This design was run with modified .lib files in place of the original ASAP7 PDK's. Gate delays, capacitances and power were changed (see the excerpt below), so these are not the results of the original ASAP7. The PDK's .lef, .gds and wire RC files are unchanged.

<file path="src/rtl/phy_link_pkg.sv">
// Shared types, 8b10b disparity tables and K-code helpers for the
// 16-bit PHY lane-pair model (phy_link_model16).
package phy_link_pkg;

   // Disparity-flip lookups: dp6 indexed by (31 - d[4:0]), dp4 by (7 - d[7:5])
   localparam logic [31:0] c_dp6_table = 32'hE881_8197;
   localparam logic [7:0]  c_dp4_table = 8'h89;

   // Comma character used for byte alignment
   localparam logic [7:0]  c_k28_5 = 8'hBC;

   // Every K character the line accepts, packed one byte per slot
   localparam int          c_num_legal_k = 12;
   localparam logic [c_num_legal_k*8-1:0] c_legal_k_list = {
      8'h1C, 8'h3C, 8'h5C, 8'h7C, 8'h9C, 8'hBC,
      8'hDC, 8'hFC, 8'hF7, 8'hFB, 8'hFD, 8'hFE
   };

   typedef struct packed {
      logic [15:0] data;
      logic [1:0]  k;
      logic        err;
   } t_line_word;

   typedef enum logic [1:0] {
      LOS    = 2'd0,
      ACQ    = 2'd1,
      SYNCED = 2'd2
   } t_sync_state;

   // Running disparity after one byte; K codes with d[1:0]!=0 are neutral
   function automatic logic f_next_disparity8(input logic       cur,
                                              input logic [7:0] d,
                                              input logic       k);
      logic dp6;
      logic dp4;
      dp6 = c_dp6_table[5'd31 - d[4:0]];
      dp4 = c_dp4_table[3'd7 - d[7:5]];
      if (k && (d[1:0] != 2'b00))
         return cur;
      return cur ^ (k ^ dp6 ^ dp4);
   endfunction

   // Running disparity after a 16-bit word, MSB byte first
   function automatic logic f_next_disparity16(input logic        cur,
                                               input logic [15:0] d,
                                               input logic [1:0]  k);
      logic mid;
      mid = f_next_disparity8(cur, d[15:8], k[1]);
      return f_next_disparity8(mid, d[7:0], k[0]);
   endfunction

   // True when the byte is one of the accepted K characters
   function automatic logic f_is_legal_k(input logic [7:0] d);
      logic hit;
      hit = 1'b0;
      for (int i = 0; i < c_num_legal_k; i++)
         if (c_legal_k_list[i*8 +: 8] == d)
            hit = 1'b1;
      return hit;
   endfunction

endpackage

</file>
<file path="src/rtl/phy_link_aligner.sv">
// Comma aligner and sync FSM for the 16-bit line model. Tracks the comma
// lane, freezes the byte shift once SYNCED and gates the RX outputs.
module phy_link_aligner
   import phy_link_pkg::*;
#(
   parameter int g_sync_commas = 3,
   parameter int g_loss_errors = 4
) (
   input  logic        clk_ref_i,
   input  logic        rst_i,
   input  t_line_word  line_word_i,
   output logic [15:0] rx_data_o,
   output logic [1:0]  rx_k_o,
   output logic        rx_enc_err_o,
   output logic        rx_synced_o
);

   localparam int c_cnt_w = $clog2(g_sync_commas + 1);
   localparam int c_err_w = $clog2(g_loss_errors + 1);
   localparam logic [c_cnt_w-1:0] c_sync_target = c_cnt_w'(g_sync_commas);
   localparam logic [c_err_w-1:0] c_loss_target = c_err_w'(g_loss_errors);

   t_sync_state        state_q, state_d;
   logic               shift_q, shift_d;
   logic [c_cnt_w-1:0] cnt_q, cnt_d;
   logic [c_err_w-1:0] errcnt_q, errcnt_d;
   t_line_word         prev_p1;
   t_line_word         aligned;

   logic comma_msb;
   logic comma_lsb;
   logic any_comma;
   logic comma_lane;
   logic bad_word;

   // Comma detection on the raw line word; an errored word is never a comma
   always_comb begin
      comma_msb  = line_word_i.k[1] && (line_word_i.data[15:8] == c_k28_5);
      comma_lsb  = line_word_i.k[0] && (line_word_i.data[7:0]  == c_k28_5);
      any_comma  = !line_word_i.err && (comma_msb || comma_lsb);
      comma_lane = !comma_msb;
      bad_word   = line_word_i.err || (shift_q ? comma_msb : comma_lsb);
   end

   // Sync FSM next-state: LOS -> ACQ on a comma, ACQ -> SYNCED after enough same-lane commas
   always_comb begin
      state_d  = state_q;
      shift_d  = shift_q;
      cnt_d    = cnt_q;
      errcnt_d = errcnt_q;
      case (state_q)
         LOS: begin
            if (any_comma) begin
               shift_d  = comma_lane;
               cnt_d    = c_cnt_w'(1);
               errcnt_d = '0;
               state_d  = (cnt_d == c_sync_target) ? SYNCED : ACQ;
            end
         end
         ACQ: begin
            if (line_word_i.err) begin
               state_d = LOS;
            end else if (any_comma) begin
               if (comma_lane == shift_q) begin
                  cnt_d = cnt_q + 1'b1;
               end else begin
                  shift_d = comma_lane;
                  cnt_d   = c_cnt_w'(1);
               end
               if (cnt_d == c_sync_target) begin
                  state_d  = SYNCED;
                  errcnt_d = '0;
               end
            end
         end
         SYNCED: begin
            if (bad_word) begin
               errcnt_d = errcnt_q + 1'b1;
               if (errcnt_d == c_loss_target)
                  state_d = LOS;
            end else begin
               errcnt_d = '0;
            end
         end
         default: state_d = LOS;
      endcase
   end

   // Byte-shift mux: shift=1 pairs the previous LSB byte with the current MSB byte
   always_comb begin
      aligned = line_word_i;
      if (shift_d) begin
         aligned.data = {prev_p1.data[7:0], line_word_i.data[15:8]};
         aligned.k    = {prev_p1.k[0], line_word_i.k[1]};
         aligned.err  = prev_p1.err | line_word_i.err;
      end
   end

   // FSM state, counters and previous-word register
   always_ff @(posedge clk_ref_i) begin
      if (rst_i) begin
         state_q  <= LOS;
         shift_q  <= 1'b0;
         cnt_q    <= '0;
         errcnt_q <= '0;
         prev_p1  <= '0;
      end else begin
         state_q  <= state_d;
         shift_q  <= shift_d;
         cnt_q    <= cnt_d;
         errcnt_q <= errcnt_d;
         prev_p1  <= line_word_i;
      end
   end

   // ---- output stage: RX word registered together with the sync flag ----
   always_ff @(posedge clk_ref_i) begin
      if (rst_i || (state_d != SYNCED)) begin
         rx_data_o    <= '0;
         rx_k_o       <= '0;
         rx_enc_err_o <= 1'b0;
         rx_synced_o  <= 1'b0;
      end else begin
         rx_data_o    <= aligned.data;
         rx_k_o       <= aligned.k;
         rx_enc_err_o <= aligned.err;
         rx_synced_o  <= 1'b1;
      end
   end

endmodule

</file>
<file path="src/rtl/phy_link_model16.sv">
// Cycle-based model of a 16-bit 8b10b PHY lane pair: TX disparity and
// K-code checking, a g_latency-deep line delay, then comma alignment.
// Optional macro PHY_LINK_ERR_INJECT_EN adds err_inject_i, which flips
// data bit 0 and marks the word errored as it enters the line.
module phy_link_model16
   import phy_link_pkg::*;
#(
   parameter int g_latency     = 4,
   parameter int g_sync_commas = 3,
   parameter int g_loss_errors = 4
) (
   input  logic        clk_ref_i,
   input  logic        rst_i,
   input  logic [15:0] tx_data_i,
   input  logic [1:0]  tx_k_i,
   input  logic        link_up_i,
`ifdef PHY_LINK_ERR_INJECT_EN
   input  logic        err_inject_i,
`endif
   output logic        tx_disparity_o,
   output logic        tx_enc_err_o,
   output logic [15:0] rx_data_o,
   output logic [1:0]  rx_k_o,
   output logic        rx_enc_err_o,
   output logic        rx_synced_o
);

   logic       tx_err_p0;
   t_line_word push_p0;
   t_line_word line_p1 [g_latency];

   // K-code legality check and the word entering the line (broken link sends an error word)
   always_comb begin
      tx_err_p0 = (tx_k_i[1] && !f_is_legal_k(tx_data_i[15:8])) ||
                  (tx_k_i[0] && !f_is_legal_k(tx_data_i[7:0]));
      push_p0.data = tx_data_i;
      push_p0.k    = tx_k_i;
      push_p0.err  = tx_err_p0;
      if (!link_up_i) begin
         push_p0.data = 16'h0000;
         push_p0.k    = 2'b00;
         push_p0.err  = 1'b1;
      end
`ifdef PHY_LINK_ERR_INJECT_EN
      if (err_inject_i) begin
         push_p0.data[0] = ~push_p0.data[0];
         push_p0.err     = 1'b1;
      end
`endif
   end

   // ---- TX stage: running disparity and encoding-error flag ----
   always_ff @(posedge clk_ref_i) begin
      if (rst_i) begin
         tx_disparity_o <= 1'b0;
         tx_enc_err_o   <= 1'b0;
      end else begin
         tx_disparity_o <= f_next_disparity16(tx_disparity_o, tx_data_i, tx_k_i);
         tx_enc_err_o   <= tx_err_p0;
      end
   end

   // ---- line stages: shift register, cleared on reset so nothing in flight survives ----
   always_ff @(posedge clk_ref_i) begin
      if (rst_i) begin
         for (int i = 0; i < g_latency; i++)
            line_p1[i] <= '0;
      end else begin
         line_p1[0] <= push_p0;
         for (int i = 1; i < g_latency; i++)
            line_p1[i] <= line_p1[i-1];
      end
   end

   phy_link_aligner #(
      .g_sync_commas (g_sync_commas),
      .g_loss_errors (g_loss_errors)
   ) u_aligner (
      .clk_ref_i    (clk_ref_i),
      .rst_i        (rst_i),
      .line_word_i  (line_p1[g_latency-1]),
      .rx_data_o    (rx_data_o),
      .rx_k_o       (rx_k_o),
      .rx_enc_err_o (rx_enc_err_o),
      .rx_synced_o  (rx_synced_o)
   );

endmodule

</file>
<file path="config.mk">
export PLATFORM = asap7
export DESIGN_NAME = phy_link_model16
export DESIGN_NICKNAME = d
export VERILOG_FILES = /design/src/rtl/phy_link_pkg.sv /design/src/rtl/phy_link_aligner.sv /design/src/rtl/phy_link_model16.sv
export SDC_FILE = /design/constraint.sdc
export NUM_CORES = 1
export LEC_CHECK = 0
export BC_NLDM_LIB_FILES = /design/modified/asap7sc7p5t_AO_RVT_FF_nldm_211120.lib /design/modified/asap7sc7p5t_INVBUF_RVT_FF_nldm_220122.lib /design/modified/asap7sc7p5t_OA_RVT_FF_nldm_211120.lib /design/modified/asap7sc7p5t_SIMPLE_RVT_FF_nldm_211120.lib /design/modified/asap7sc7p5t_SEQ_RVT_FF_nldm_220123.lib
export BUFFER_PORTS_ARGS = -buffer_cell BUFx2_ASAP7_75t_R
export CORE_AREA = 1 1 11.8 12
export CORNER = BC
export DETAILED_ROUTE_END_ITERATION = 8
export DIE_AREA = 0 0 12.8 13
export GPL_ROUTABILITY_DRIVEN = 0
export PLACE_DENSITY = 0.75
export SKIP_LAST_GASP = 1
export SYNTH_ARGS = -nofsm -noshare
export SYNTH_HDL_FRONTEND = slang
export SYNTH_SLANG_ARGS = --single-unit
</file>
<file path="constraint.sdc">
# times in ps, capacitances in fF
create_clock -name clk_ref_i -period 195 [get_ports clk_ref_i]
set_clock_uncertainty 5 [all_clocks]
set_input_delay 48.75 -clock clk_ref_i [delete_from_list [all_inputs] [get_ports clk_ref_i]]
set_output_delay 48.75 -clock clk_ref_i [all_outputs]
set_load 2 [all_outputs]
</file>
<file path="asap7_excerpts/config.mk">
# From asap7/config.mk (excerpt)
# The design's config.mk overrides what is set with ?=.
export DONT_USE_CELLS          = *x1p*_ASAP7* *xp*_ASAP7*
export DONT_USE_CELLS          += SDF* ICG*
export PLACE_DENSITY ?= 0.60
export MIN_ROUTING_LAYER       ?= M2
export MIN_CLK_ROUTING_LAYER   ?= M4
export MAX_ROUTING_LAYER       ?= M7
</file>
<file path="asap7_excerpts/tech.lef">
# From asap7/lef/asap7_tech_1x_201209.lef (excerpt)
LAYER M2
  TYPE ROUTING ;
  DIRECTION HORIZONTAL ;
  WIDTH 0.018 ;
  PITCH 0.045 0.036 ;
END M2
LAYER M3
  TYPE ROUTING ;
  DIRECTION VERTICAL ;
  PITCH 0.036 ;
  WIDTH 0.018 ;
END M3
LAYER M4
  TYPE ROUTING ;
  DIRECTION HORIZONTAL ;
  PITCH 0.048 ;
  WIDTH 0.024 ;
END M4
LAYER M5
  TYPE ROUTING ;
  DIRECTION VERTICAL ;
  PITCH 0.048 ;
  WIDTH 0.024 ;
END M5
LAYER M6
  TYPE ROUTING ;
  DIRECTION HORIZONTAL ;
  PITCH 0.064 ;
  WIDTH 0.032 ;
END M6
LAYER M7
  TYPE ROUTING ;
  DIRECTION VERTICAL ;
  PITCH 0.064 ;
  WIDTH 0.032 ;
  TYPE ROUTING ;
  DIRECTION VERTICAL ;
END M7
# From asap7/lef/asap7sc7p5t_28_R_1x_220121a.lef (excerpt)
SITE asap7sc7p5t
  CLASS CORE ;
  SIZE 0.054 BY 0.270 ;
END asap7sc7p5t
</file>
<file path="asap7_excerpts/setRC.tcl">
# From asap7/setRC.tcl (excerpt)
# Resistance in kohm and capacitance in fF, per um of wire. Final timing uses extracted values instead.
set_layer_rc -layer M2 -resistance 4.62311E-02 -capacitance 1.84542E-01
set_layer_rc -layer M3 -resistance 3.63251E-02 -capacitance 1.53955E-01
set_layer_rc -layer M4 -resistance 2.03083E-02 -capacitance 1.89434E-01
set_layer_rc -layer M5 -resistance 1.93005E-02 -capacitance 1.71593E-01
set_layer_rc -layer M6 -resistance 1.18619E-02 -capacitance 1.76146E-01
set_layer_rc -layer M7 -resistance 1.25311E-02 -capacitance 1.47030E-01
set_wire_rc -signal -resistance 3.23151E-02 -capacitance 1.73323E-01
set_wire_rc -clock -resistance 5.13971E-02 -capacitance 1.44549E-01
</file>
<file path="asap7_excerpts/modified/cells.lib">
/* modified .lib (not the original values) */
/* Excerpt of the modified library that the flow read. It holds, for a selection of cell families,
   the type with the most instances after synthesis of the first run. It also covers part of the
   worst setup path after layout of the first run. Delay tables are given for some arcs of that
   path, cut to the rows and columns near its slews and loads. Of an arc's conditions, only those
   that set its delay on the path are kept. The other tables are samples, cut to their first index
   points. Units and nominal conditions, the same in each file, are given once. Everything else is
   left out. */
/* /design/modified/asap7sc7p5t_AO_RVT_FF_nldm_211120.lib (modified) */
library (asap7sc7p5t_AO_RVT_FF_nldm_211120) {
  delay_model : table_lookup;
  capacitive_load_unit (1,ff);
  leakage_power_unit : "1pW";
  time_unit : "1ps";
  voltage_unit : "1V";
  nom_voltage : 0.77;
  lu_table_template (delay_template_7x7_x1) {
    variable_1 : input_net_transition;
    variable_2 : total_output_net_capacitance;
  }
  power_lut_template (power_template_7x7_x1) {
    variable_1 : input_transition_time;
    variable_2 : total_output_net_capacitance;
  }
  cell (AOI211x1_ASAP7_75t_R) {
    area : 0.17496;
    leakage_power () {
      value : 50.3955;
    }
    pin (Y) {
      direction : output;
      function : "(!A1 * !B * !C) + (!A2 * !B * !C)";
      timing () {
        related_pin : "C";
        timing_sense : negative_unate;
        timing_type : combinational;
        when : "(!A1 * A2 * !B)";
        cell_rise (delay_template_7x7_x1) {
          index_1 ("5, 10, 20");
          index_2 ("0.72, 1.44");
          values ( \
            "4.83211, 6.42292", \
            "5.56469, 7.16475", \
            "6.94042, 8.78209" \
          );
        }
      }
      internal_power () {
        related_pin : "C";
        when : "(!A1 * !A2 * !B)";
        rise_power (power_template_7x7_x1) {
          index_1 ("5, 10, 20");
          index_2 ("0.72, 1.44, 2.88");
          values ( \
            "0.262215, 0.266787, 0.270905", \
            "0.256366, 0.259471, 0.263715", \
            "0.255192, 0.256566, 0.261406" \
          );
        }
      }
    }
    pin (A1) {
      direction : input;
      capacitance : 0.998189;
    }
    pin (A2) {
      direction : input;
      capacitance : 1.08673;
    }
    pin (B) {
      direction : input;
      capacitance : 1.06283;
    }
    pin (C) {
      direction : input;
      capacitance : 1.15505;
    }
  }
}
/* /design/modified/asap7sc7p5t_INVBUF_RVT_FF_nldm_220122.lib (modified) */
library (asap7sc7p5t_INVBUF_RVT_FF_nldm_211120) {
  lu_table_template (delay_template_7x7_x1) {
    variable_1 : input_net_transition;
    variable_2 : total_output_net_capacitance;
  }
  cell (BUFx2_ASAP7_75t_R) {
    area : 0.0729;
    leakage_power () {
      value : 132.207;
    }
    pin (Y) {
      direction : output;
      function : "A";
    }
    pin (A) {
      direction : input;
      capacitance : 0.484715;
    }
  }
  cell (BUFx3_ASAP7_75t_R) {
    area : 0.08748;
    pin (Y) {
      direction : output;
      function : "A";
      timing () {
        related_pin : "A";
        timing_sense : positive_unate;
        timing_type : combinational;
        cell_fall (delay_template_7x7_x1) {
          index_1 ("5, 10, 20");
          index_2 ("2.88, 5.76, 11.52");
          values ( \
            "10.615, 12.7066, 16.4008", \
            "11.8586, 13.945, 17.6407", \
            "14.2306, 16.3209, 20.0265" \
          );
        }
      }
    }
    pin (A) {
      direction : input;
      capacitance : 0.582551;
    }
  }
  cell (INVx1_ASAP7_75t_R) {
    area : 0.04374;
    leakage_power () {
      value : 26.7453;
    }
    pin (Y) {
      direction : output;
      function : "!A";
      timing () {
        related_pin : "A";
        timing_sense : negative_unate;
        timing_type : combinational;
        cell_rise (delay_template_7x7_x1) {
          index_1 ("5, 10, 20");
          index_2 ("0.72, 1.44");
          values ( \
            "4.83918, 6.67921", \
            "6.21629, 8.24607", \
            "8.16516, 10.8613" \
          );
        }
      }
    }
    pin (A) {
      direction : input;
      capacitance : 0.738413;
    }
  }
}
/* /design/modified/asap7sc7p5t_OA_RVT_FF_nldm_211120.lib (modified) */
library (asap7sc7p5t_OA_RVT_FF_nldm_211120) {
  lu_table_template (delay_template_7x7_x1) {
    variable_1 : input_net_transition;
    variable_2 : total_output_net_capacitance;
  }
  cell (OA211x2_ASAP7_75t_R) {
    area : 0.11664;
    leakage_power () {
      value : 130.745;
    }
    pin (Y) {
      direction : output;
      function : "(A1 * B * C) + (A2 * B * C)";
      timing () {
        related_pin : "A1";
        timing_sense : positive_unate;
        timing_type : combinational;
        cell_rise (delay_template_7x7_x1) {
          index_1 ("5, 10, 20");
          index_2 ("1.44, 2.88, 5.76");
          values ( \
            "19.5526, 22.4659, 27.2777", \
            "20.9865, 23.8032, 28.638", \
            "23.7472, 26.6323, 31.449" \
          );
        }
      }
    }
    pin (A1) {
      direction : input;
      capacitance : 0.611518;
    }
    pin (A2) {
      direction : input;
      capacitance : 0.644573;
    }
    pin (B) {
      direction : input;
      capacitance : 0.493829;
    }
    pin (C) {
      direction : input;
      capacitance : 0.505405;
    }
  }
}
/* /design/modified/asap7sc7p5t_SIMPLE_RVT_FF_nldm_211120.lib (modified) */
library (asap7sc7p5t_SIMPLE_RVT_FF_nldm_250407) {
  lu_table_template (delay_template_7x7) {
    variable_1 : input_net_transition;
    variable_2 : total_output_net_capacitance;
  }
  power_lut_template (power_template_7x7) {
    variable_1 : input_transition_time;
    variable_2 : total_output_net_capacitance;
  }
  cell (AND2x2_ASAP7_75t_R) {
    area : 0.08748;
    pin (Y) {
      direction : output;
      function : "(A * B)";
      timing () {
        related_pin : "A";
        timing_sense : positive_unate;
        timing_type : combinational;
        cell_rise (delay_template_7x7) {
          index_1 ("20, 40");
          index_2 ("1.44, 2.88");
          values ( \
            "14.4292, 16.5217", \
            "16.5138, 18.6477" \
          );
        }
      }
    }
    pin (A) {
      direction : input;
      capacitance : 0.480698;
    }
    pin (B) {
      direction : input;
      capacitance : 0.490459;
    }
  }
  cell (AND3x1_ASAP7_75t_R) {
    area : 0.08748;
    cell_leakage_power : 58.0341;
    leakage_power () {
      value : 58.0341;
    }
    pin (Y) {
      direction : output;
      function : "(A * B * C)";
    }
    pin (A) {
      direction : input;
      capacitance : 0.555324;
    }
    pin (B) {
      direction : input;
      capacitance : 0.52058;
    }
    pin (C) {
      direction : input;
      capacitance : 0.548604;
    }
  }
  cell (MAJx2_ASAP7_75t_R) {
    area : 0.13122;
    cell_leakage_power : 170.774;
    leakage_power () {
      value : 170.774;
    }
    pin (Y) {
      direction : output;
      function : "(A * B) + (A * C) + (B * C)";
      timing () {
        related_pin : "A";
        timing_sense : positive_unate;
        timing_type : combinational;
        cell_rise (delay_template_7x7) {
          index_1 ("5, 10");
          index_2 ("1.44, 2.88");
          values ( \
            "10.0475, 11.602", \
            "10.9207, 12.4728" \
          );
        }
      }
    }
    pin (A) {
      direction : input;
      capacitance : 0.679892;
    }
    pin (B) {
      direction : input;
      capacitance : 1.28822;
    }
    pin (C) {
      direction : input;
      capacitance : 1.10937;
    }
  }
  cell (NAND2x1_ASAP7_75t_R) {
    area : 0.08748;
    cell_leakage_power : 52.5764;
    leakage_power () {
      value : 52.5764;
    }
    pin (Y) {
      direction : output;
      function : "(!A) + (!B)";
      timing () {
        related_pin : "A";
        timing_sense : negative_unate;
        timing_type : combinational;
        cell_rise (delay_template_7x7) {
          index_1 ("5, 10, 20");
          index_2 ("0.72, 1.44");
          values ( \
            "6.35905, 8.0009", \
            "7.70306, 9.35472", \
            "10.0813, 12.0465" \
          );
        }
      }
    }
    pin (A) {
      direction : input;
      capacitance : 1.0574;
    }
    pin (B) {
      direction : input;
      capacitance : 1.05894;
    }
  }
  cell (NOR2x1_ASAP7_75t_R) {
    area : 0.08748;
    cell_leakage_power : 73.3966;
    leakage_power () {
      value : 73.3966;
    }
    pin (Y) {
      direction : output;
      function : "(!A * !B)";
      timing () {
        related_pin : "A";
        timing_sense : negative_unate;
        timing_type : combinational;
        cell_rise (delay_template_7x7) {
          index_1 ("20, 40");
          index_2 ("0.72, 1.44");
          values ( \
            "5.90842, 7.34275", \
            "7.21063, 8.97548" \
          );
        }
      }
      internal_power () {
        related_pin : "B";
        rise_power (power_template_7x7) {
          index_1 ("5, 10");
          index_2 ("0.72, 1.44, 2.88");
          values ( \
            "0.722643, 0.739344, 0.752775", \
            "0.704076, 0.717925, 0.736177" \
          );
        }
      }
    }
    pin (A) {
      direction : input;
      capacitance : 1.23107;
    }
    pin (B) {
      direction : input;
      capacitance : 1.24773;
    }
  }
  cell (OR4x1_ASAP7_75t_R) {
    area : 0.10206;
    cell_leakage_power : 51.2176;
    leakage_power () {
      value : 51.2176;
    }
    pin (Y) {
      direction : output;
      function : "(A) + (B) + (C) + (D)";
      timing () {
        related_pin : "D";
        timing_sense : positive_unate;
        timing_type : combinational;
        cell_fall (delay_template_7x7) {
          index_1 ("10, 20");
          index_2 ("0.72, 1.44");
          values ( \
            "15.5007, 17.1973", \
            "16.3894, 18.0906" \
          );
        }
      }
    }
    pin (A) {
      direction : input;
      capacitance : 0.571529;
    }
    pin (B) {
      direction : input;
      capacitance : 0.533871;
    }
    pin (C) {
      direction : input;
      capacitance : 0.532731;
    }
    pin (D) {
      direction : input;
      capacitance : 0.548485;
    }
  }
  cell (XNOR2x2_ASAP7_75t_R) {
    area : 0.16038;
    cell_leakage_power : 146.647;
    leakage_power () {
      value : 146.647;
    }
    pin (Y) {
      direction : output;
      function : "(A * B) + (!A * !B)";
      timing () {
        related_pin : "B";
        timing_sense : negative_unate;
        timing_type : combinational;
        when : "!A";
        cell_fall (delay_template_7x7) {
          index_1 ("5, 10");
          index_2 ("2.88, 5.76");
          values ( \
            "26.0685, 30.1495", \
            "27.2157, 31.2961" \
          );
        }
      }
    }
    pin (A) {
      direction : input;
      capacitance : 1.12553;
    }
    pin (B) {
      direction : input;
      capacitance : 1.05491;
    }
  }
}
/* /design/modified/asap7sc7p5t_SEQ_RVT_FF_nldm_220123.lib (modified) */
library (asap7sc7p5t_SEQ_RVT_FF_nldm_220123) {
  lu_table_template (delay_template_7x7) {
    variable_1 : input_net_transition;
    variable_2 : total_output_net_capacitance;
  }
  power_lut_template (passive_power_template_7x1) {
    variable_1 : input_transition_time;
  }
  cell (DFFHQNx1_ASAP7_75t_R) {
    area : 0.2916;
    leakage_power () {
      value : 223.033;
    }
    pin (QN) {
      direction : output;
      function : "IQN";
      timing () {
        related_pin : "CLK";
        timing_sense : non_unate;
        timing_type : rising_edge;
        cell_fall (delay_template_7x7) {
          index_1 ("5, 10");
          index_2 ("2.88, 5.76, 11.52");
          values ( \
            "32.4211, 39.3319, 50.8584", \
            "33.6141, 40.5241, 52.0392" \
          );
        }
      }
    }
    pin (CLK) {
      direction : input;
      capacitance : 0.574211;
      internal_power () {
        when : "(!D * !QN)";
        fall_power (passive_power_template_7x1) {
          index_1 ("5, 10, 20");
          values ( \
            "0.759136, 0.753008, 0.747554" \
          );
        }
      }
    }
    pin (D) {
      direction : input;
      capacitance : 0.683485;
    }
    ff (IQN,IQNN) {
      clocked_on : "CLK";
      next_state : "!D";
    }
  }
}
</file>
# results with the modified .lib
## Cells and area after synthesis of the first run, for the excerpt's cell types

Instances and area:

| cell type | count | area of all instances (um2) |
|---|---|---|
| DFFHQNx1 | 116 | 33.826 |
| NOR2x1 | 75 | 6.561 |
| INVx1 | 41 | 1.793 |
| AND3x1 | 27 | 2.362 |
| AND2x2 | 24 | 2.100 |
| AOI211x1 | 18 | 3.149 |
| BUFx2 | 15 | 1.094 |
| NAND2x1 | 8 | 0.700 |
| OA211x2 | 7 | 0.816 |
| OR4x1 | 6 | 0.612 |
| BUFx3 | 6 | 0.525 |
| MAJx2 | 3 | 0.394 |
| XNOR2x2 | 2 | 0.321 |
| types not in the excerpt (23) | 70 | 8.267 |
| all cells | 418 | 62.519 |

## Worst setup path after layout of the first run, arc by arc

Extracted parasitics: loads include the wires, and delays are computed at the effective capacitance, not at the whole load.

| start of the path | value |
|---|---|
| path kind | register -> register |
| launch clock arrival | 44.7 ps |

Arcs:

| cell type | timing arc | edges | wire delay to the input (ps) | input slew (ps) | fanout | load (fF) | cell delay (ps) | output arrival (ps) |
|---|---|---|---|---|---|---|---|---|
| DFFHQNx1 | CLK->QN | rise->fall | 0.0 | 8.7 | 3 | 4.07 | 36.0 | 80.7 |
| NOR2x1 | A->Y | fall->rise | 0.2 | 24.7 | 1 | 0.52 | 5.8 | 86.7 |
| AND5x1 | E->Y | rise->rise | 0.0 | 6.9 | 3 | 3.06 | 29.7 | 116.4 |
| AND2x2 | A->Y | rise->rise | 0.6 | 21.6 | 2 | 1.94 | 15.3 | 132.3 |
| XNOR2x2 | B->Y | rise->fall | 0.1 | 8.5 | 4 | 3.51 | 27.6 | 160.0 |
| OR4x1 | D->Y | fall->fall | 0.4 | 13.7 | 1 | 0.83 | 16.1 | 176.5 |
| AO21x1 | A2->Y | fall->fall | 0.1 | 6.3 | 2 | 2.07 | 9.8 | 186.3 |
| BUFx3 | A->Y | fall->fall | 0.2 | 8.1 | 9 | 11.20 | 16.3 | 202.9 |
| AOI211x1 | C->Y | fall->rise | 1.5 | 18.4 | 1 | 0.87 | 7.1 | 211.5 |

| at the end point | value |
|---|---|
| arrival time | 211.5 ps |
| required time | 224.4 ps |
| setup slack | 12.8 ps |

# results with the modified .lib
==> results.py, run 1 <==
metrics = {
    "outcome": {
        "status": "finished, final reports clean",
    },
    "yosys": {
        "synth_nets": 439,
        "synthTopCellsByArea": "DFFHQNx1 (54%), NOR2x1 (10%), AOI211x1 (5.0%)",
        "synth.ff_latch_count": 116,
        "synth_top_cell_by_area": "DFFHQNx1",
        "yosysSeqAreaShare": 0.541,
        "yosysTopAreaCellShare": 0.541,
        "synthFlopType": "DFFHQNx1",
        "netlist_instances": 418,
        "synthArstFlopShare": 0,
        "yosys_warnings": 1,
        "avgSynthCellArea_um2": 0.150,
        "synthesis.area_um2": 62.5,
        "synth_cell_types": 36,
    },
    "floorplan": {
        "initial_core_util": 0.539,
        "dieArea_um2": 166,
        "fp.dieW_um": 12.8,
        "pin_count": 43,
        "placementRows": 40,
        "chipHeight_um": 13,
        "core-area_um2": 116,
    },
    "cells_and_area": {
        "final_common_cell": "DFFHQNx1",
        "final_nets": 488,
        "final_util": 0.630,
        "n_fill_cell": 506,
        "n_antenna_cell": 0,
        "mostFrequentLayoutCells": "DFFHQNx1 (116), NOR2x1 (75), BUFx2 (42)",
        "multi_input_area_um2": 24.3,
        "post-route-cell-area_um2": 73.2,
        "area_delta_synth_final_pct": 17.0,
        "regArea_um2": 33.8,
        "drive_gt1_frac": 0.302,
    },
    "timing": {
        "setup_tns_ps": 0,
        "period_minus_slack_ps": 182,
        "setup_viol": 0,
        "rsz0062_at_grt": "false",
        "worstMarginPinSlew_ps": 57.8,
        "timing.hold.ws_ps": 8.20,
        "fmax_mhz": 5490,
        "finalHoldViolations": 0,
        "max_slew_margin": 0.819,
        "fin_crit_sh": 0.934,
        "slew_viol_final": 0,
    },
    "worst_setup_path": {
        "slowest_delay_ps": 36,
        "required_ps": 224,
        "worstPathMaxFanout": 9,
        "start_kind": "flip-flop",
        "cpMaxStageDelayCell": "DFFHQNx1",
        "crit_path_cell_trace": "NOR2x1 > AND5x1 > AND2x2 > XNOR2x2 > OR4x1 > AO21x1 > BUFx3 > AOI211x1",
        "crit_family": "simple AND/OR/NAND/NOR gates",
        "end_kind": "flip-flop",
        "arrival_ps": 212,
        "worstSetupPathType": "flip-flop to flip-flop",
        "cp_num_buf_inv": 1,
    },
    "cts": {
        "cts_tree": "built",
        "worstSkewPairLatency_ps": 46,
        "holdBufCountCts": 0,
        "cts_setup_buffers": 0,
        "path_clk_slew_ps": 9,
        "cts_sinks": 116,
        "cts_made_buffers": 17,
        "h-tree-depth": 4,
        "postCtsResizedCells": 0,
        "root_buffer": "BUFx4",
        "clock_path_buffers": 2,
    },
    "power": {
        "p_total_mw": 2.49,
        "p_per_area_nw_per_um2": 34100,
        "ir_drop_mv": 22.0,
        "p_leak_nw": 56.9,
    },
    "route": {
        "drc": 0,
        "wl_m4_um": 71,
        "drtIter0Drc": 61,
        "vias": 3209,
        "routed.top_layer": "M5",
        "wl_m2_um": 264,
        "antenna_left": 0,
        "viasPerCell": 5.73,
        "dr_wl_m3_um": 379,
        "totalWireLength_um": 734,
        "avgRoutedWirePerCell_um": 1.31,
        "first_pass_iters": 3,
    },
    "global_route": {
        "overflow": 0,
        "grt_pass1_wl_um": 1310,
        "grt_max_degree": 35,
        "grt_pass1_vias": 3193,
        "grtUsageTotal": 0.0609,
    },
    "placed_design": {
        "dp_hpwl_um": 550,
        "placedInstanceArea_um2": 66.9,
        "io_buffers": 42,
    },
    "min_path": {
        "hp-class": "input pin to flip-flop",
    },
    "job": {
        "maxCapViolCount": 0,
    },
}
power breakdown:
group	switching, mW	internal [mW]
Sequential	0.0124	0.961
Clock	0.464	0.916
Combinational	0.0645	0.0762
Total	0.541	1.95
Yosys cell counts, types with 6 or more instances:
| cell type | number |
|---|---|
| DFFHQNx1 | 116 |
| NOR2x1 | 75 |
| INVx1 | 41 |
| AND3x1 | 27 |
| AND2x2 | 24 |
| AOI211x1 | 18 |
| BUFx2 | 15 |
| AO21x1 | 11 |
| NAND2x1 | 8 |
| OA211x2 | 7 |
| AND4x1 | 6 |
| BUFx3 | 6 |
| BUFx6f | 6 |
| OA21x2 | 6 |
| OR2x2 | 6 |
| OR4x1 | 6 |
final timing paths:
kind	slack [ps]	startpoint	end	cells after the start
setup reg to reg	13	line_p1[3][14]$_SDFF_PP0_	u_aligner.rx_data_o[7]$_SDFF_PP0_	8
hold reg to reg	14	line_p1[0][6]$_SDFF_PP0_	line_p1[1][6]$_SDFF_PP0_	1
setup / recovery	13	line_p1[3][14]$_SDFF_PP0_	u_aligner.rx_data_o[7]$_SDFF_PP0_	8
hold / removal	8	tx_data_i[15]	line_p1[0][18]$_SDFF_PP0_	2
cell type report:
| type | count | share of cell area |
|---|---|---|
| clock buffers | 19 | 0.0580 |
| clock inverters | 13 | 0.0275 |
| inverters | 42 | 0.0253 |
| multi-input cells | 233 | 0.333 |
| flip-flops and latches | 116 | 0.462 |
| well taps | 80 | 0.0319 |
| repair buffers | 57 | 0.0622 |
routing by layer:
layer,track usage,vias up
M5,0.0256,0
M6,0,0
M2,0.112,1608
M1,-,1459
M7,0,-
M4,0.0328,16
M3,0.128,126
registers in the layout, indices dropped and copies added (netlist names):
register / flops
u_aligner.rx_data_o: 16
u_aligner.errcnt_q: 3
u_aligner.rx_enc_err_o: 1
u_aligner.state_q: 2
u_aligner.prev_p1: 10
line_p1: 76
u_aligner.rx_k_o: 2
tx_disparity_o: 1
u_aligner.rx_synced_o: 1
u_aligner.shift_q: 1
tx_enc_err_o: 1
u_aligner.cnt_q: 2
metrics by stage:
step                      instances  worst slack [ps]
after CTS                       560              14.4
after detailed placement        528            -0.815
after global routing            560              8.94
after global placement          528              2.19
final                           560              12.8
after floorplan                 418              10.2
worst reg2reg max path: cells and delay by family, from the launching register on:
family	cells	stage delay, ps
and+or+nand+nor	4	68
xor gates and xnor gates	1	28
AOI/OAI and AO/OA	2	18
DFF	1	36
buffers and inverters	1	17
cells by family after synthesis:
logic type,share of synthesized area
AND/OR/NAND/NOR,0.250
flip-flops,0.541
buffers and inverters,0.0695
AO/OA/AOI/OAI,0.120
XOR/XNOR,0.0133
adder cells (fa/ha/maj),0.00630
(Power assumes the default switching activity.)
==> run 2: changes to the inputs <==
- RECOVER_POWER: unset -> 50
# results with the modified .lib
==> results.py, run 2 (synthesis gave the netlist of run 1 again) <==
metrics = {
    "cts": {
        "holdBufCountCts": 0,
        "clock_path_buffers": 2,
        "cts_sinks": 116,
        "cts_made_buffers": 17,
        "path_clk_slew_ps": 9,
        "worstSkewPairLatency_ps": 46,
        "root_buffer": "BUFx4",
        "h-tree-depth": 4,
        "postCtsResizedCells": 0,
        "cts_tree": "built",
        "cts_setup_buffers": 0,
    },
    "timing": {
        "rsz0062_at_grt": "false",
        "worstMarginPinSlew_ps": 124,
        "max_slew_margin": 0.611,
        "fmax_mhz": 5490,
        "setup_viol": 0,
        "slew_viol_final": 0,
        "setup_tns_ps": 0,
        "fin_crit_sh": 0.934,
        "finalHoldViolations": 0,
        "period_minus_slack_ps": 182,
    },
    "route": {
        "totalWireLength_um": 732,
        "first_pass_iters": 3,
        "drc": 0,
        "vias": 3219,
        "antenna_left": 0,
        "viasPerCell": 5.75,
        "drtIter0Drc": 69,
        "avgRoutedWirePerCell_um": 1.31,
    },
    "floorplan": {
        "dieArea_um2": 166,
        "fp.dieW_um": 12.8,
        "placementRows": 40,
        "initial_core_util": 0.539,
        "chipHeight_um": 13,
        "core-area_um2": 116,
        "pin_count": 43,
    },
    "power": {
        "p_int_mw": 1.95,
        "p_switching_mw": 0.540,
        "p_per_area_nw_per_um2": 34200,
        "share_clk_of_total_power": 0.554,
        "ir_drop_mv": 22.0,
        "p_leak_nw": 56.5,
        "p_seq_frac": 0.391,
        "combPwrFrac": 0.056,
        "swShare": 0.217,
    },
    "cells_and_area": {
        "top_regs": "line_p1 (76), u_aligner.rx_data_o (16), u_aligner.prev_p1 (10)",
        "fin_cells": 560,
        "drive_gt1_frac": 0.302,
        "final_common_cell": "DFFHQNx1",
        "largest-register": "line_p1",
        "area_delta_synth_final_pct": 16.7,
        "largest_reg_flops": 76,
        "n_antenna_cell": 0,
        "mostFrequentLayoutCells": "DFFHQNx1 (116), NOR2x1 (75), BUFx2 (47)",
        "final_nets": 488,
    },
    "placed_design": {
        "io_buffers": 42,
        "dp_hpwl_um": 550,
        "place_inst": 528,
    },
    "global_route": {
        "grt_pass1_vias": 3193,
        "grt_pass1_wl_um": 1310,
        "overflow": 0,
        "grt_max_degree": 35,
        "grtUsageTotal": 0.0609,
    },
    "worst_setup_path": {
        "rr_startpoint": "line_p1[3][14]$_SDFF_PP0_",
        "r2r_slack_ps": 13,
        "r2r_cells": 8,
        "worstSetupPathType": "flip-flop to flip-flop",
        "end_kind": "flip-flop",
        "worstPathMaxFanout": 9,
        "r2r_end": "u_aligner.rx_data_o[7]$_SDFF_PP0_",
        "required_ps": 224,
        "start_kind": "flip-flop",
        "arrival_ps": 211,
    },
    "job": {
        "maxCapViolCount": 0,
    },
    "min_path": {
        "hold_depth": 2,
        "hold_start": "tx_data_i[15]",
        "hp-class": "input pin to flip-flop",
        "holdPathEnd": "line_p1[0][18]$_SDFF_PP0_",
    },
    "outcome": {
        "status": "finished, final reports clean",
    },
}
## run 2: critical path, cell delays in order, from the launching register on
cell,delay [ps]
DFFHQNx1,36
NOR2x1,6
AND5x1,30
AND2x2,15
XNOR2x2,28
OR4x1,16
AO21x1,10
BUFx3,16
AOI211x1,7
## run 2: metrics by stage
step	util	setup WS, ps	hold WS (ps)	power [mW]	area [um2]
floorplan	-	10.2	17.1	1.12	62.5
global placement	0.577	2.19	17.3	1.14	66.9
detailed placement	0.577	-0.815	17.5	1.14	66.9
CTS	0.630	14.4	10.3	2.51	73.2
global route	0.629	8.95	5.16	2.54	73.0
finish	0.629	12.9	8.20	2.49	73.0
## run 2: power by group through the flow
stage / logic [mW] / clock network, mW / registers [mW]
floorplan: 0.121 / 0 / 0.996
global placement: 0.139 / 0 / 0.997
detailed placement: 0.141 / 0 / 0.997
CTS: 0.141 / 1.39 / 0.975
global route: 0.144 / 1.43 / 0.972
finish: 0.138 / 1.38 / 0.974
## run 2: metal layers
| metal | up-vias | part of all wire | wire [um] | track usage |
|---|---|---|---|---|
| M1 | 1459 | - | - | - |
| M2 | 1614 | 0.36 | 261 | 0.112 |
| M3 | 130 | 0.52 | 380 | 0.128 |
| M4 | 16 | 0.098 | 72 | 0.0328 |
| M5 | 0 | 0.025 | 18 | 0.0256 |
| M6 | 0 | 0 | 0 | 0 |
| M7 | - | 0 | 0 | 0 |
## run 2: area by class of cell
type                    count  area [um2]
clock buffers              19        4.24
clock inverters            13        2.01
fillers                   511        43.1
inverters                  42        1.85
multi-input cells         233        24.3
flip-flops and latches    116        33.8
well taps                  80        2.33
repair buffers             57        4.36
## run 2: worst max path at each step
stage	startpoint	end
6_report	line_p1[3][14]$_SDFF_PP0_	u_aligner.rx_data_o[7]$_SDFF_PP0_
4_1_cts	line_p1[3][14]$_SDFF_PP0_	u_aligner.rx_data_o[7]$_SDFF_PP0_
2_1_floorplan	tx_data_i[1]	tx_disparity_o$_SDFF_PP0_
5_1_grt	line_p1[3][14]$_SDFF_PP0_	u_aligner.rx_data_o[7]$_SDFF_PP0_
3_3_place_gp	tx_data_i[12]	tx_disparity_o$_SDFF_PP0_
3_5_place_dp	tx_data_i[12]	tx_disparity_o$_SDFF_PP0_
==> run 3: changes to the inputs <==
- CORE_AREA: 1 1 11.8 12 -> 1 1 12 12.2
- DIE_AREA: 0 0 12.8 13 -> 0 0 13 13.2
- PLACE_DENSITY: 0.75 -> 0.76
- clock period: 195 -> 155 ps (I/O delays scaled with it)
# results with the modified .lib
==> results.py, run 3 (synthesis gave the netlist of run 1 again) <==
metrics = {
    "worst_setup_path": {
        "worstPathMaxFanout": 4,
        "r2r_cells": 7,
        "arrival_ps": 198,
        "required_ps": 187,
        "crit_family": "simple AND/OR/NAND/NOR gates",
        "rr_startpoint": "line_p1[3][16]$_SDFF_PP0_",
        "worstSetupPathType": "flip-flop to flip-flop",
        "r2r_slack_ps": -11,
        "end_kind": "flip-flop",
        "crit_path_cell_trace": "INVx1 > AND5x2 > AND2x4 > XNOR2x2 > OA31x2 > OR2x2 > OA211x2",
        "slowest_delay_ps": 29,
        "cpMaxStageDelayCell": "DFFHQNx1",
        "cp_num_buf_inv": 1,
        "r2r_end": "u_aligner.errcnt_q[0]$_SDFFE_PP0P_",
        "start_kind": "flip-flop",
    },
    "floorplan": {
        "initial_core_util": 0.515,
        "chipHeight_um": 13.2,
        "dieArea_um2": 172,
        "core-area_um2": 121,
        "fp.dieW_um": 13,
        "placementRows": 41,
        "pin_count": 43,
    },
    "timing": {
        "fmax_mhz": 6030,
        "rsz0062_at_grt": "true",
        "worstMarginPinSlew_ps": 64.2,
        "period_minus_slack_ps": 166,
        "fin_ws_ps": -10.8,
        "slew_viol_final": 0,
        "max_slew_margin": 0.799,
        "finalHoldViolations": 0,
        "setup_tns_ps": -141,
        "setup_viol": 24,
        "fin_crit_sh": 1.07,
    },
    "cells_and_area": {
        "largest-register": "line_p1",
        "final_common_cell": "DFFHQNx1",
        "drive_gt1_frac": 0.373,
        "n_fill_cell": 531,
        "mostFrequentLayoutCells": "DFFHQNx1 (116), NOR2x1 (75), BUFx3 (55)",
        "area_delta_synth_final_pct": 25.9,
        "multi_input_area_um2": 24.7,
        "final_nets": 537,
        "final_util": 0.649,
        "top_regs": "line_p1 (76), u_aligner.rx_data_o (16), u_aligner.prev_p1 (10)",
        "largest_reg_flops": 76,
        "regArea_um2": 33.8,
        "fin_cells": 610,
        "n_antenna_cell": 0,
    },
    "placed_design": {
        "dp_hpwl_um": 602,
        "detailedPlace.worstSlack_ps": -23.7,
        "place_inst": 571,
        "io_buffers": 42,
    },
    "cts": {
        "worstSkewPairLatency_ps": 43,
        "root_buffer": "BUFx4",
        "clock_path_buffers": 2,
        "path_clk_slew_ps": 8,
        "h-tree-depth": 4,
        "cts_tree": "built",
        "cts_sinks": 116,
        "cts_made_buffers": 17,
    },
    "min_path": {
        "hold_depth": 2,
        "hold_start": "tx_data_i[6]",
        "holdPathEnd": "line_p1[0][9]$_SDFF_PP0_",
        "hp-class": "input pin to flip-flop",
    },
    "global_route": {
        "grtUsageTotal": 0.0596,
        "grt_pass1_vias": 3395,
        "grt_pass1_wl_um": 1330,
        "overflow": 0,
        "grt_max_degree": 26,
    },
    "job": {
        "maxCapViolCount": 0,
    },
    "route": {
        "antenna_left": 0,
        "totalWireLength_um": 772,
        "first_pass_iters": 2,
        "avgRoutedWirePerCell_um": 1.27,
        "viasPerCell": 5.67,
        "drc": 0,
        "vias": 3459,
        "drtIter0Drc": 54,
    },
    "outcome": {
        "status": "finished with violations",
        "violations": "setup timing",
    },
    "power": {
        "ir_drop_mv": 31.4,
        "p_per_area_nw_per_um2": 46000,
        "p_leak_nw": 69.3,
    },
}
[run 3: final cells by class]
type	instances	area share
sequential	116	0.430
clock inverter	3	0.00296
multi-input combinational	233	0.314
clock buffer	28	0.0865
tap	82	0.0304
inverter	42	0.0237
timing repair buffer	106	0.113
[run 3: through the flow]
stage / hold slack [ps] / total power, mW / cell area, um2
2_1_floorplan: 17.1 / 1.41 / 63.3
3_3_place_gp: 17.3 / 1.45 / 70.9
3_5_place_dp: 17.5 / 1.45 / 70.9
4_1_cts: 0.0730 / 3.63 / 78.4
5_1_grt: 0.675 / 3.67 / 78.7
6_report: 2.98 / 3.62 / 78.7
[run 3: where the power goes]
part / total (mW) / internal (mW) / switching, mW
Clock: 2.19 / 1.71 / 0.476
Sequential: 1.23 / 1.21 / 0.0146
Combinational: 0.201 / 0.115 / 0.0855
[run 3: repair_timing]
| item | in CTS | in global routing |
|---|---|---|
| hold endpoints to repair | 0 | 3 |
| hold buffers | 0 | 3 |
| resized for setup | 3 | 0 |
| gates cloned | 0 | 0 |
| pin swaps | 8 | 7 |
| setup buffers | 3 | 2 |
| endpoints found under the setup margin | 24 | 24 |
[run 3: metal layers]
metal	GRT usage	wire (um)	vias up	share of wire
M7	0	0	-	0
M6	0	0	0	0
M5	0.0217	17	0	0.022
M4	0.0387	71	17	0.092
M3	0.127	399	119	0.52
M2	0.104	284	1767	0.37
M1	-	-	1556	-
[run 3: worst max path at each step]
stage                                    from                                  to  slack [ps]  cells past startpoint
floorplan                        tx_data_i[3]           tx_disparity_o$_SDFF_PP0_         -17                      8
global placement                tx_data_i[12]           tx_disparity_o$_SDFF_PP0_         -22                      8
detailed placement              tx_data_i[11]           tx_disparity_o$_SDFF_PP0_         -24                      9
CTS                 line_p1[3][16]$_SDFF_PP0_  u_aligner.errcnt_q[0]$_SDFFE_PP0P_          -9                      7
global route        line_p1[3][16]$_SDFF_PP0_  u_aligner.errcnt_q[0]$_SDFFE_PP0P_         -12                      7
finish              line_p1[3][16]$_SDFF_PP0_  u_aligner.errcnt_q[0]$_SDFFE_PP0P_         -11                      7
